--- config.mk ---
export PLATFORM = ihp-sg13g2
export DESIGN_NAME = scan_chain_ctrl
export DESIGN_NICKNAME = d
export VERILOG_FILES = /design/src/rtl/scan_ctrl_pkg.sv /design/src/rtl/scan_resp_cmp.sv /design/src/rtl/scan_chain_ctrl.sv
export SDC_FILE = /design/constraint.sdc
export NUM_CORES = 1
export LEC_CHECK = 0
export ABC_AREA = 1
export ABC_CLOCK_PERIOD_IN_PS = 2100
export BUFFER_PORTS_ARGS = -buffer_cell sg13g2_buf_2
export CAP_MARGIN = 20
export CORE_MARGIN = 22
export CORE_UTILIZATION = 40
export DETAILED_ROUTE_END_ITERATION = 6
export PLACE_DENSITY = 0.69
export REMOVE_ABC_BUFFERS = 1
export SLEW_MARGIN = 20
export SYNTH_ARGS = -nofsm -noshare
export SYNTH_HDL_FRONTEND = slang
export SYNTH_SLANG_ARGS = --single-unit
--- constraint.sdc ---
create_clock -name CLK -period 2.1 [get_ports CLK]
set_input_delay 0.42 -clock CLK [delete_from_list [all_inputs] [get_ports CLK]]
set_output_delay 0.42 -clock CLK [all_outputs]
set_load 0.005 [all_outputs]
--- src/rtl/scan_ctrl_pkg.sv ---
// Shared types for the scan chain controller.
// State encoding used by scan_chain_ctrl and its variants.
package scan_ctrl_pkg;

  localparam int STATE_W = 3;

  typedef enum logic [STATE_W-1:0] {
    IDLE    = 3'd0,
    LOAD    = 3'd1,
    CAPTURE = 3'd2,
    UNLOAD  = 3'd3,
    REPORT  = 3'd4
  } state_t;

endpackage

--- src/rtl/scan_resp_cmp.sv ---
// Masked response compare: flags any unmasked bit that differs.
// Purely combinational so multi-chain variants can share it.
module scan_resp_cmp #(
  parameter int W = 32
) (
  input  logic [W-1:0] RESP,
  input  logic [W-1:0] EXP,
  input  logic [W-1:0] MASK,
  output logic         MISMATCH
);

  assign MISMATCH = |((RESP ^ EXP) & MASK);

endmodule

--- src/rtl/scan_chain_ctrl.sv ---
// Load / capture / unload / compare sequencer for one mux-scan chain.
// SE and SI are registered so the chain never sees decode glitches.
module scan_chain_ctrl
  import scan_ctrl_pkg::*;
#(
  parameter int CHAIN_LEN = 32,
  parameter int CNT_W     = $clog2(CHAIN_LEN)
) (
  input  logic                 CLK,
  input  logic                 RST,
  input  logic                 START,
  input  logic [CHAIN_LEN-1:0] PAT,
  input  logic [CHAIN_LEN-1:0] EXP,
  input  logic [CHAIN_LEN-1:0] MASK,
  output logic                 SE,
  output logic                 SI,
  input  logic                 SO,
  output logic                 BUSY,
  output logic                 DONE,
  output logic [CHAIN_LEN-1:0] RESP,
  output logic                 FAIL
);

  state_t state, state_n;

  logic [CNT_W-1:0]     cnt, cnt_n;
  logic [CNT_W-1:0]     nxt_idx;
  logic                 last;
  logic                 se_n, si_n;
  logic [CHAIN_LEN-1:0] pat_q, exp_q, mask_q;
  logic                 fail_q;
  logic                 mismatch;

  assign last    = (cnt == CNT_W'(CHAIN_LEN-1));
  // Bit that goes out on the next LOAD cycle, MSB first.
  assign nxt_idx = CNT_W'(CHAIN_LEN-2) - cnt;

  always_comb begin
    state_n = state;
    cnt_n   = cnt;
    se_n    = 1'b0;
    si_n    = 1'b0;
    unique case (state)
      IDLE: begin
        if (START) begin
          state_n = LOAD;
          cnt_n   = '0;
          se_n    = 1'b1;
          si_n    = PAT[CHAIN_LEN-1];
        end
      end
      LOAD: begin
        if (last) begin
          state_n = CAPTURE;
          cnt_n   = '0;
        end else begin
          cnt_n = cnt + 1'b1;
          se_n  = 1'b1;
          si_n  = pat_q[nxt_idx];
        end
      end
      CAPTURE: begin
        state_n = UNLOAD;
        se_n    = 1'b1;
      end
      UNLOAD: begin
        if (last) begin
          state_n = REPORT;
          cnt_n   = '0;
        end else begin
          cnt_n = cnt + 1'b1;
          se_n  = 1'b1;
        end
      end
      REPORT:  state_n = IDLE;
      default: state_n = IDLE;
    endcase
  end

  always_ff @(posedge CLK) begin
    if (RST) begin
      state <= IDLE;
      cnt   <= '0;
      SE    <= 1'b0;
      SI    <= 1'b0;
    end else begin
      state <= state_n;
      cnt   <= cnt_n;
      SE    <= se_n;
      SI    <= si_n;
    end
  end

  always_ff @(posedge CLK) begin
    if (RST) begin
      pat_q  <= '0;
      exp_q  <= '0;
      mask_q <= '0;
      RESP   <= '0;
      fail_q <= 1'b0;
    end else begin
      if (state == IDLE && START) begin
        pat_q  <= PAT;
        exp_q  <= EXP;
        mask_q <= MASK;
      end
      if (state == UNLOAD)
        RESP <= {RESP[CHAIN_LEN-2:0], SO};
      if (state == REPORT)
        fail_q <= mismatch;
    end
  end

  scan_resp_cmp #(
    .W (CHAIN_LEN)
  ) u_cmp (
    .RESP     (RESP),
    .EXP      (exp_q),
    .MASK     (mask_q),
    .MISMATCH (mismatch)
  );

  assign BUSY = (state != IDLE);
  assign DONE = (state == REPORT);
  // Live compare during REPORT, latched copy afterwards.
  assign FAIL = DONE ? mismatch : fail_q;

endmodule

==> impl_metrics.yaml, run 1 <==
run_status:
  status: "finished with violations"
  violations: "max-fanout violations"
synth:
  syn_area_um2: 12140
  ys_ff_latch: 139
  yosys.area.top_type: "dfrbpq_1"
  synth_cells: 783
  yosys_warnings: 1
  yosys.area.top_type_share: 0.5609
  synth_area_leaders: "dfrbpq_1, o21ai_1, a21oi_1"
  synth.avg_cell_area_um2: 15.50
  yosysUniqueCellTypes: 28
  seq_area_frac_synth: 0.5609
detailed_routing:
  ant_nets: 0
  wire_per_inst_um: 23.26
  drc_errors: 0
  drt-vias-per-instance: 5.132
  wl_metal3_mm: 12.19
  num_vias: 5866
  metal2_length_mm: 13.80
  drt-pass1-iter-count: 4
  route.metal4.wl_um: 591
  totalWireLength_mm: 26.59
  drt_iter0_markers: 210
clocking:
  cts.clk_slew.worst_paths_ps: 20
  holdBufCountCts: 0
  cts_max_path_buffers: 3
  cts_setup_buffers: 0
  cts_tree: "built"
  clk_latency_ps: 370
  numClockSinks: 139
  cts_resized: 0
  htree_levels: 5
  cts-buffers-inserted: 49
  root_buffer: "buf_8"
flow_run:
  maxCapViolations: 0
power:
  intPower_mw: 6.578
  switching_power_mw: 1.584
  peakVddDrop_uv: 5749
  combPwrFrac: 0.099
  seqPwrFrac: 0.506
  p_clk_frac: 0.396
  p_per_area_nw_per_um2: 511.0
  p_sw_frac: 0.1941
  p_leak_nw: 931.6
  total_power_mw: 8.163
critical_path:
  ff2ff_path_depth: 11
  r2r_end: "SI$_SDFF_PP0_"
  worst-path-max-fanout: 3
  required_ps: 1680
  cp-end-kind: "primary output"
  critPathKind: "register to primary output"
  critPathLaunchType: "register"
  r2r-start: "cnt[1]$_SDFFE_PP0P_"
  r2r_slack_ps: 650
  arrival_ps: 1500
sta:
  slew_headroom: 0.8952
  finalWorstSetupSlack_ps: 175.3
  slew_violations: 0
  min_period_ps: 1925
  max_freq_mhz: 519.6
  setup_viol: 0
  min_period_over_period: 0.9165
  clock_skew_ps: 4.136
  whs_ps: 217.6
  worst_pin_slew_ps: 262.9
  rsz0062_at_grt: "no"
  drv_fanout: 1
  hold_viol_final: 0
worst_hold_path:
  hold_end: "exp_q[19]$_SDFFE_PP0P_"
  min_path_cells: 3
  min_path_type: "input port to register"
  min_from: "EXP[19]"
global_route:
  antenna_found_initial: 0
  grt_overflow: 0
  grt.total_usage: 0.07540
  grt_max_degree: 17
  grt_pass1_vias: 6252
  grt_pass1_wl_mm: 40.98
die:
  ioPinCount: 137
  rows: 45
  num_tap_cells: 0
  die_y_um: 218.2
  dieArea_um2: 47620
  start_util: 0.4107
  die_x_um: 218.2
  coreArea_um2: 29560
cells_and_area:
  layout.nets: 1234
  area_growth_syn_to_layout_pct: 31.59
  layout-drive-gt1-share: 0.1732
  num-fill-cells: 1730
  num_antenna_cells: 0
placement:
  numPortBuffers: 136
  dp_slack_ps: 540.3
  place_hpwl_mm: 21.14
  gp_congestion: 0.5486
worst max-delay path, cell delays in order (launching register included):
cell and delay, ps:
dfrbpq_1 180, inv_1 70, nand2_1 70, nand3_1 60, o21ai_1 80, nor3_1 130
nand2_1 90, nor2_1 100, nand3_1 160, nand2b_1 90, inv_1 40, buf_2 70
area by class of cell:
| cell class | count | area [µm²] | share of cell area |
|---|---|---|---|
| clock buffers | 49 | 1504 | 0.09415 |
| clock inverters | 11 | 59.88 | 0.003748 |
| inverters | 139 | 776.6 | 0.04861 |
| multi-input cells | 458 | 4061 | 0.2542 |
| flip-flops and latches | 139 | 6809 | 0.4262 |
| tie cells | 139 | 1009 | 0.06315 |
| repair buffers | 208 | 1756 | 0.1099 |
worst max path at each step:
stage	from	to	slack [ps]	cells after the start
5_1_grt	RESP[23]$_SDFFE_PP0P_	FAIL	8	10
3_3_place_gp	RESP[23]$_SDFFE_PP0P_	FAIL	540	10
3_5_place_dp	RESP[16]$_SDFFE_PP0P_	FAIL	540	9
4_1_cts	RESP[23]$_SDFFE_PP0P_	FAIL	150	10
6_report	RESP[2]$_SDFFE_PP0P_	FAIL	180	11
2_1_floorplan	START	exp_q[10]$_SDFFE_PP0P_	-490	4
through the flow:
stage                     TNS (ps)  utilization  instances  instance area [µm²]
final                            0       0.5405       1143                15980
after global routing             0       0.5405       1143                15980
after CTS                        0       0.5405       1143                15980
after detailed placement         0       0.4876       1083                14410
after global placement           0       0.4876       1083                14410
after floorplan             -21940            -        875                12660
state kept, by name, summed over array words and instances, names as in the netlist:
register  flops
SE            1
cnt           5
fail_q        1
pat_q        32
state         3
RESP         32
SI            1
exp_q        32
mask_q       32
cells in the mapped netlist:
master	number
buf_2	23
nor2_2	2
nor2b_1	3
buf_1	14
xor2_1	1
a21oi_1	153
nor2_1	24
nand2_2	2
xnor2_1	6
nand3_1	24
inv_4	2
buf_4	4
o21ai_1	156
dfrbpq_1	139
nor2b_2	1
buf_8	5
inv_2	5
and2_1	2
nand2b_1	4
a22oi_1	4
nor4_1	2
nand2_1	65
inv_1	132
a21oi_2	1
or2_1	1
nor3_1	6
tiehi	1
nand4_1	1
kinds of logic (layout without fill, tap and decap cells):
group | Yosys count | after routing | share of synthesized area
compound gates | 314 | 314 | 0.2357
xor+xnor | 7 | 7 | 0.008370
buf+inv | 185 | 407 | 0.1040
flops | 139 | 139 | 0.5609
other cells | 1 | 139 | 0.0005978
simple gates | 137 | 137 | 0.09042
cells in the final DEF (no fill, tap or decap), types with 3 or more instances in the layout:
cell      Yosys  layout
inv_1       132     143
inv_2         5       5
a22oi_1       4       4
nand2_1      65      65
nor2b_1       3       3
buf_1        14      72
nand3_1      24      24
tiehi         1     139
buf_16        0      16
o21ai_1     156     156
nand2b_1      4       4
a21oi_1     153     153
dfrbpq_1    139     139
nor3_1        6       6
buf_2        23     136
xnor2_1       6       6
nor2_1       24      24
buf_8         5      33
power by group through the flow:
stage,registers (mW),clock network [mW],logic [mW]
floorplan,4.12,0,0.495
global placement,4.15,0,0.787
detailed placement,4.15,0,0.804
CTS,4.13,3.26,0.810
global route,4.15,3.39,0.924
finish,4.13,3.23,0.806
layer usage:
metal   part of all wire  up-vias  GRT usage
Metal5          0.000075        -          0
Metal4             0.022        2  0.0006495
Metal3              0.46       81     0.1245
Metal2              0.52     2529     0.1828
Metal1                 -     3254          -
Power figures use the tool's default switching activity.
==> inputs of run 2 (changes only) <==
--- a/config.mk
+++ b/config.mk
@@ -6,7 +6,7 @@
 export NUM_CORES = 1
 export LEC_CHECK = 0
 export ABC_AREA = 1
-export ABC_CLOCK_PERIOD_IN_PS = 2100
+export ABC_CLOCK_PERIOD_IN_PS = 2470
 export BUFFER_PORTS_ARGS = -buffer_cell sg13g2_buf_2
 export CAP_MARGIN = 20
 export CORE_MARGIN = 22
==> constraint.sdc (replaced) <==
create_clock -name CLK -period 2.47 [get_ports CLK]
set_input_delay 0.494 -clock CLK [delete_from_list [all_inputs] [get_ports CLK]]
set_output_delay 0.494 -clock CLK [all_outputs]
set_load 0.005 [all_outputs]
==> impl_metrics.yaml, run 2 (synthesized netlist as in run 1, its figures left out) <==
run_status:
  status: "finished with violations"
  violations: "max-fanout violations"
cells_and_area:
  area_growth_syn_to_layout_pct: 31.06
  num-fill-cells: 1705
  layout-drive-gt1-share: 0.1746
  num_antenna_cells: 0
  final_common_cell: "o21ai_1"
  layout.nets: 1225
  final_cell_mix: "o21ai_1, a21oi_1, inv_1"
  design_area_um2: 15910
  post-route-util: 0.5383
placement:
  numPortBuffers: 136
  gp_congestion: 0.5571
  dp_slack_ps: 750.0
  dpl_cell_area_um2: 14350
  place_hpwl_mm: 20.64
clocking:
  cts_setup_buffers: 0
  clk_latency_ps: 370
  cts_tree: "built"
  cts_resized: 0
  cts_max_path_buffers: 3
  cts-buffers-inserted: 49
  numClockSinks: 139
  htree_levels: 5
  root_buffer: "buf_8"
  cts.clk_slew.worst_paths_ps: 30
  holdBufCountCts: 0
global_route:
  grt_pass1_wl_mm: 40.04
  grt_pass1_vias: 6108
  grt_overflow: 0
  grt_max_degree: 17
  antenna_found_initial: 0
  grt.total_usage: 0.07367
sta:
  slew_violations: 0
  clock_skew_ps: 5.532
  worst_pin_slew_ps: 326.3
  rsz0062_at_grt: "no"
  max_freq_mhz: 520.3
  hold_viol_final: 0
  slew_headroom: 0.8699
  drv_fanout: 1
  finalWorstSetupSlack_ps: 548.1
  min_period_over_period: 0.7781
  min_period_ps: 1922
  setup_viol: 0
critical_path:
  r2r_slack_ps: 910
  r2r-start: "state[1]$_SDFFE_PP0P_"
  ff2ff_path_depth: 8
  slowest_stage: "dfrbpq_1"
  critPathKind: "register to primary output"
  required_ps: 1980
  worst-path-max-fanout: 5
  r2r_end: "mask_q[13]$_SDFFE_PP0P_"
  slowest_delay_ps: 240
  cp_cell_sequence: "nand2_1 > and2_1 > o21ai_1 > nand2b_1 > nor2_1 > nand2_1 > nor2_1 > nand3_1 > nand2b_1 > inv_1 > buf_2"
  cp-end-kind: "primary output"
  arrival_ps: 1430
  critPathLaunchType: "register"
detailed_routing:
  drt-vias-per-instance: 5.124
  drt-pass1-iter-count: 4
  wire_per_inst_um: 22.87
  drt_iter0_markers: 251
  totalWireLength_mm: 25.94
  num_vias: 5811
  drc_errors: 0
  ant_nets: 0
die:
  start_util: 0.4107
  coreArea_um2: 29560
  dieArea_um2: 47620
  rows: 45
  die_y_um: 218.2
  die_x_um: 218.2
  num_tap_cells: 0
  ioPinCount: 137
power:
  p_per_area_nw_per_um2: 435.0
  p_leak_nw: 938.9
  peakVddDrop_uv: 9457
worst_hold_path:
  min_from: "PAT[16]"
  min_path_type: "input port to register"
  hold_end: "pat_q[16]$_SDFFE_PP0P_"
  min_path_cells: 3
flow_run:
  maxCapViolations: 0
run 2: cell count changes in the layout (fill, tap and decap cells not counted), sizes merged:
cell and change:
buf -9
run 2: per-layer routing:
layer | wire [µm] | global-route usage | vias up
Metal4 | 354 | 0.0009278 | 0
Metal5 | 0 | 0 | -
Metal3 | 12270 | 0.1258 | 65
Metal2 | 13310 | 0.1729 | 2508
Metal1 | - | - | 3238
run 2: stage by stage:
step / cells / setup TNS, ps / hold WS, ps / total power [mW]
after CTS: 1134 / 0 / 261.5 / 6.957
after floorplan: 875 / -8609 / 270.3 / 3.925
after global placement: 1074 / 0 / 281.4 / 4.183
after global routing: 1134 / 0 / 250.6 / 7.187
after detailed placement: 1074 / 0 / 283.3 / 4.201
final: 1134 / 0 / 287.5 / 6.921
run 2: worst max-delay path by stage:
stage | start | endpoint | slack [ps] | cells past startpoint
floorplan | START | exp_q[10]$_SDFFE_PP0P_ | -190 | 4
global placement | RST | mask_q[22]$_SDFFE_PP0P_ | 830 | 7
detailed placement | START | mask_q[13]$_SDFFE_PP0P_ | 750 | 7
CTS | RESP[15]$_SDFFE_PP0P_ | FAIL | 490 | 9
global route | RESP[22]$_SDFFE_PP0P_ | FAIL | 330 | 11
finish | RESP[1]$_SDFFE_PP0P_ | FAIL | 550 | 11
run 2: cell type report:
cell class              count  area, µm²  share of cell area
clock buffers              49       1504             0.09454
inverters                 139      776.6             0.04881
tie cells                 139       1009             0.06341
flip-flops and latches    139       6809              0.4280
clock inverters            11      59.88            0.003763
multi-input cells         458       4061              0.2552
repair buffers            199       1691              0.1063
run 2: report_power, final:
group          switching (mW)  internal, mW  total, mW
combinational           0.425         0.246      0.671
clock                   0.811          1.93       2.74
sequential             0.0986          3.41       3.51
total                    1.33          5.59       6.92
run 2: critical path: cells and delay by family, from the launching register on:
kind | cells | cell delay [ps]
simple gates | 8 | 670
flops | 1 | 240
compound gates | 1 | 40
buf+inv | 2 | 110
==> inputs of run 3 (changes only) <==
--- a/config.mk
+++ b/config.mk
@@ -6,13 +6,13 @@
 export NUM_CORES = 1
 export LEC_CHECK = 0
 export ABC_AREA = 1
-export ABC_CLOCK_PERIOD_IN_PS = 2470
+export ABC_CLOCK_PERIOD_IN_PS = 1600
 export BUFFER_PORTS_ARGS = -buffer_cell sg13g2_buf_2
 export CAP_MARGIN = 20
 export CORE_MARGIN = 22
 export CORE_UTILIZATION = 40
 export DETAILED_ROUTE_END_ITERATION = 6
-export PLACE_DENSITY = 0.69
+export PLACE_DENSITY = 0.71
 export REMOVE_ABC_BUFFERS = 1
 export SLEW_MARGIN = 20
 export SYNTH_ARGS = -nofsm -noshare
==> constraint.sdc (replaced) <==
create_clock -name CLK -period 1.6 [get_ports CLK]
set_input_delay 0.32 -clock CLK [delete_from_list [all_inputs] [get_ports CLK]]
set_output_delay 0.32 -clock CLK [all_outputs]
set_load 0.005 [all_outputs]
==> impl_metrics.yaml, run 3 (synthesized netlist as in run 1, its figures left out) <==
die:
  start_util: 0.4107
  coreArea_um2: 29560
  ioPinCount: 137
  num_tap_cells: 0
  die_x_um: 218.2
  dieArea_um2: 47620
  die_y_um: 218.2
  rows: 45
sta:
  whs_ps: 113.3
  rsz0062_at_grt: "yes"
  min_period_ps: 1783
  drv_fanout: 1
  max_freq_mhz: 560.8
  setup_viol: 2
  min_period_over_period: 1.114
  slew_headroom: 0.9145
  finalWorstSetupSlack_ps: -183.1
  worst_pin_slew_ps: 214.3
  clock_skew_ps: 13.49
  hold_viol_final: 0
  slew_violations: 0
critical_path:
  cp-end-kind: "primary output"
  r2r_end: "fail_q$_SDFF_PP0_"
  worst-path-stages: 11
  crit_family: "simple AND/OR/NAND/NOR gates"
  worst-path-max-fanout: 3
  cpMostUsedCell: "nand2b_1"
  required_ps: 1280
  arrival_ps: 1460
  cp_num_buf_inv: 2
  r2r-start: "exp_q[1]$_SDFFE_PP0P_"
  cp_cell_sequence: "nand2_2 > and2_1 > o21ai_1 > nand2b_1 > nor2_1 > nand2_1 > nor2_2 > nand3_1 > nand2b_1 > inv_1 > buf_2"
  r2r_slack_ps: -90
  critPathLaunchType: "register"
  ff2ff_path_depth: 19
  critPathKind: "register to primary output"
  slowest_stage: "dfrbpq_2"
  slowest_delay_ps: 190
clocking:
  cts.clk_slew.worst_paths_ps: 30
  numClockSinks: 139
  holdBufCountCts: 0
  cts_max_path_buffers: 3
  cts-buffers-inserted: 49
  cts_tree: "built"
  htree_levels: 5
  clk_latency_ps: 370
  root_buffer: "buf_8"
power:
  peakVddDrop_uv: 7545
  intPower_mw: 8.663
  p_per_area_nw_per_um2: 664.1
  switching_power_mw: 2.144
  seqPwrFrac: 0.502
  p_leak_nw: 922.4
  p_clk_frac: 0.396
  p_sw_frac: 0.1984
  combPwrFrac: 0.103
detailed_routing:
  wl_metal3_mm: 12.26
  drt-pass1-iter-count: 4
  drc_errors: 0
  drt_iter0_markers: 303
  num_vias: 6031
  totalWireLength_mm: 27.48
  wire_per_inst_um: 23.55
  route.metal4.wl_um: 616
  ant_nets: 0
  metal2_length_mm: 14.60
  drt-vias-per-instance: 5.168
placement:
  numPortBuffers: 136
  dp_slack_ps: 66.86
  gp_congestion: 0.5573
  place_hpwl_mm: 21.33
global_route:
  grt_max_degree: 17
  grt_pass1_vias: 6291
  antenna_found_initial: 0
  grt.total_usage: 0.07725
  grt_overflow: 0
  grt_pass1_wl_mm: 41.82
run_status:
  status: "finished with violations"
  violations: "max-fanout violations, negative setup slack"
cells_and_area:
  layout.nets: 1258
  final_cell_mix: "o21ai_1, a21oi_1, buf_2"
  num-fill-cells: 1679
  area_growth_syn_to_layout_pct: 34.05
  final_common_cell: "o21ai_1"
  num_antenna_cells: 0
  layout-drive-gt1-share: 0.1971
  post-route-util: 0.5506
worst_hold_path:
  hold_end: "exp_q[19]$_SDFFE_PP0P_"
  min_path_type: "input port to register"
  min_from: "EXP[19]"
  min_path_cells: 3
flow_run:
  maxCapViolations: 0
## run 3: through the flow
step                std cells  total power [mW]  TNS (ps)  instance area (µm²)
floorplan                 875             6.059    -71280                12660
global placement         1093             6.491         0                14530
detailed placement       1095             6.523         0                14550
CTS                      1168             10.83    -306.3                16250
global route             1167             11.19    -561.0                16270
finish                   1167             10.81    -268.9                16270
## run 3: worst max path at each step
stage                     slack (ps)                      to             startpoint
after floorplan                 -940  exp_q[10]$_SDFFE_PP0P_  state[1]$_SDFFE_PP0P_
after global placement           150                    FAIL  RESP[23]$_SDFFE_PP0P_
after detailed placement          70   RESP[25]$_SDFFE_PP0P_  state[2]$_SDFFE_PP0P_
after CTS                       -180                    FAIL   RESP[1]$_SDFFE_PP0P_
after global routing            -310                    FAIL  exp_q[1]$_SDFFE_PP0P_
final                           -180                    FAIL  exp_q[1]$_SDFFE_PP0P_
## run 3: timing repair
| item | CTS | global route |
|---|---|---|
| pin swaps | 3 | 6 |
| endpoints found under the setup margin | 1 | 7 |
| setup buffers | 13 | 1 |
| gates resized for setup | 10 | 11 |
## run 3: power by group through the flow
stage                     Clock, mW  Combinational (mW)  Sequential, mW
after floorplan                   0               0.649            5.41
after global placement            0                1.05            5.44
after detailed placement          0                1.07            5.45
after CTS                      4.31                1.10            5.42
after global routing           4.48                1.26            5.45
final                          4.28                1.11            5.42
## run 3: layer usage
metal / GRT usage / part of all wire / vias to the layer above
Metal4: 0.0003711 / 0.022 / 0
Metal1: - / - / 3300
Metal2: 0.1898 / 0.53 / 2632
Metal5: 0 / 0 / -
Metal3: 0.1258 / 0.45 / 99
## run 3: worst min-delay path: cells and delay by family
family	cells	cell delay [ps]
buffers and inverters	2	90
AOI/OAI and AO/OA	1	40
## run 3: final cells by class
| type | count | area [µm²] | area share |
|---|---|---|---|
| clock inverter | 11 | 59.88 | 0.003679 |
| timing repair buffer | 232 | 1983 | 0.1219 |
| tie | 139 | 1009 | 0.06199 |
| inverter | 139 | 783.8 | 0.04817 |
| clock buffer | 49 | 1504 | 0.09243 |
| multi-input combinational | 458 | 4115 | 0.2529 |
| sequential | 139 | 6819 | 0.4190 |
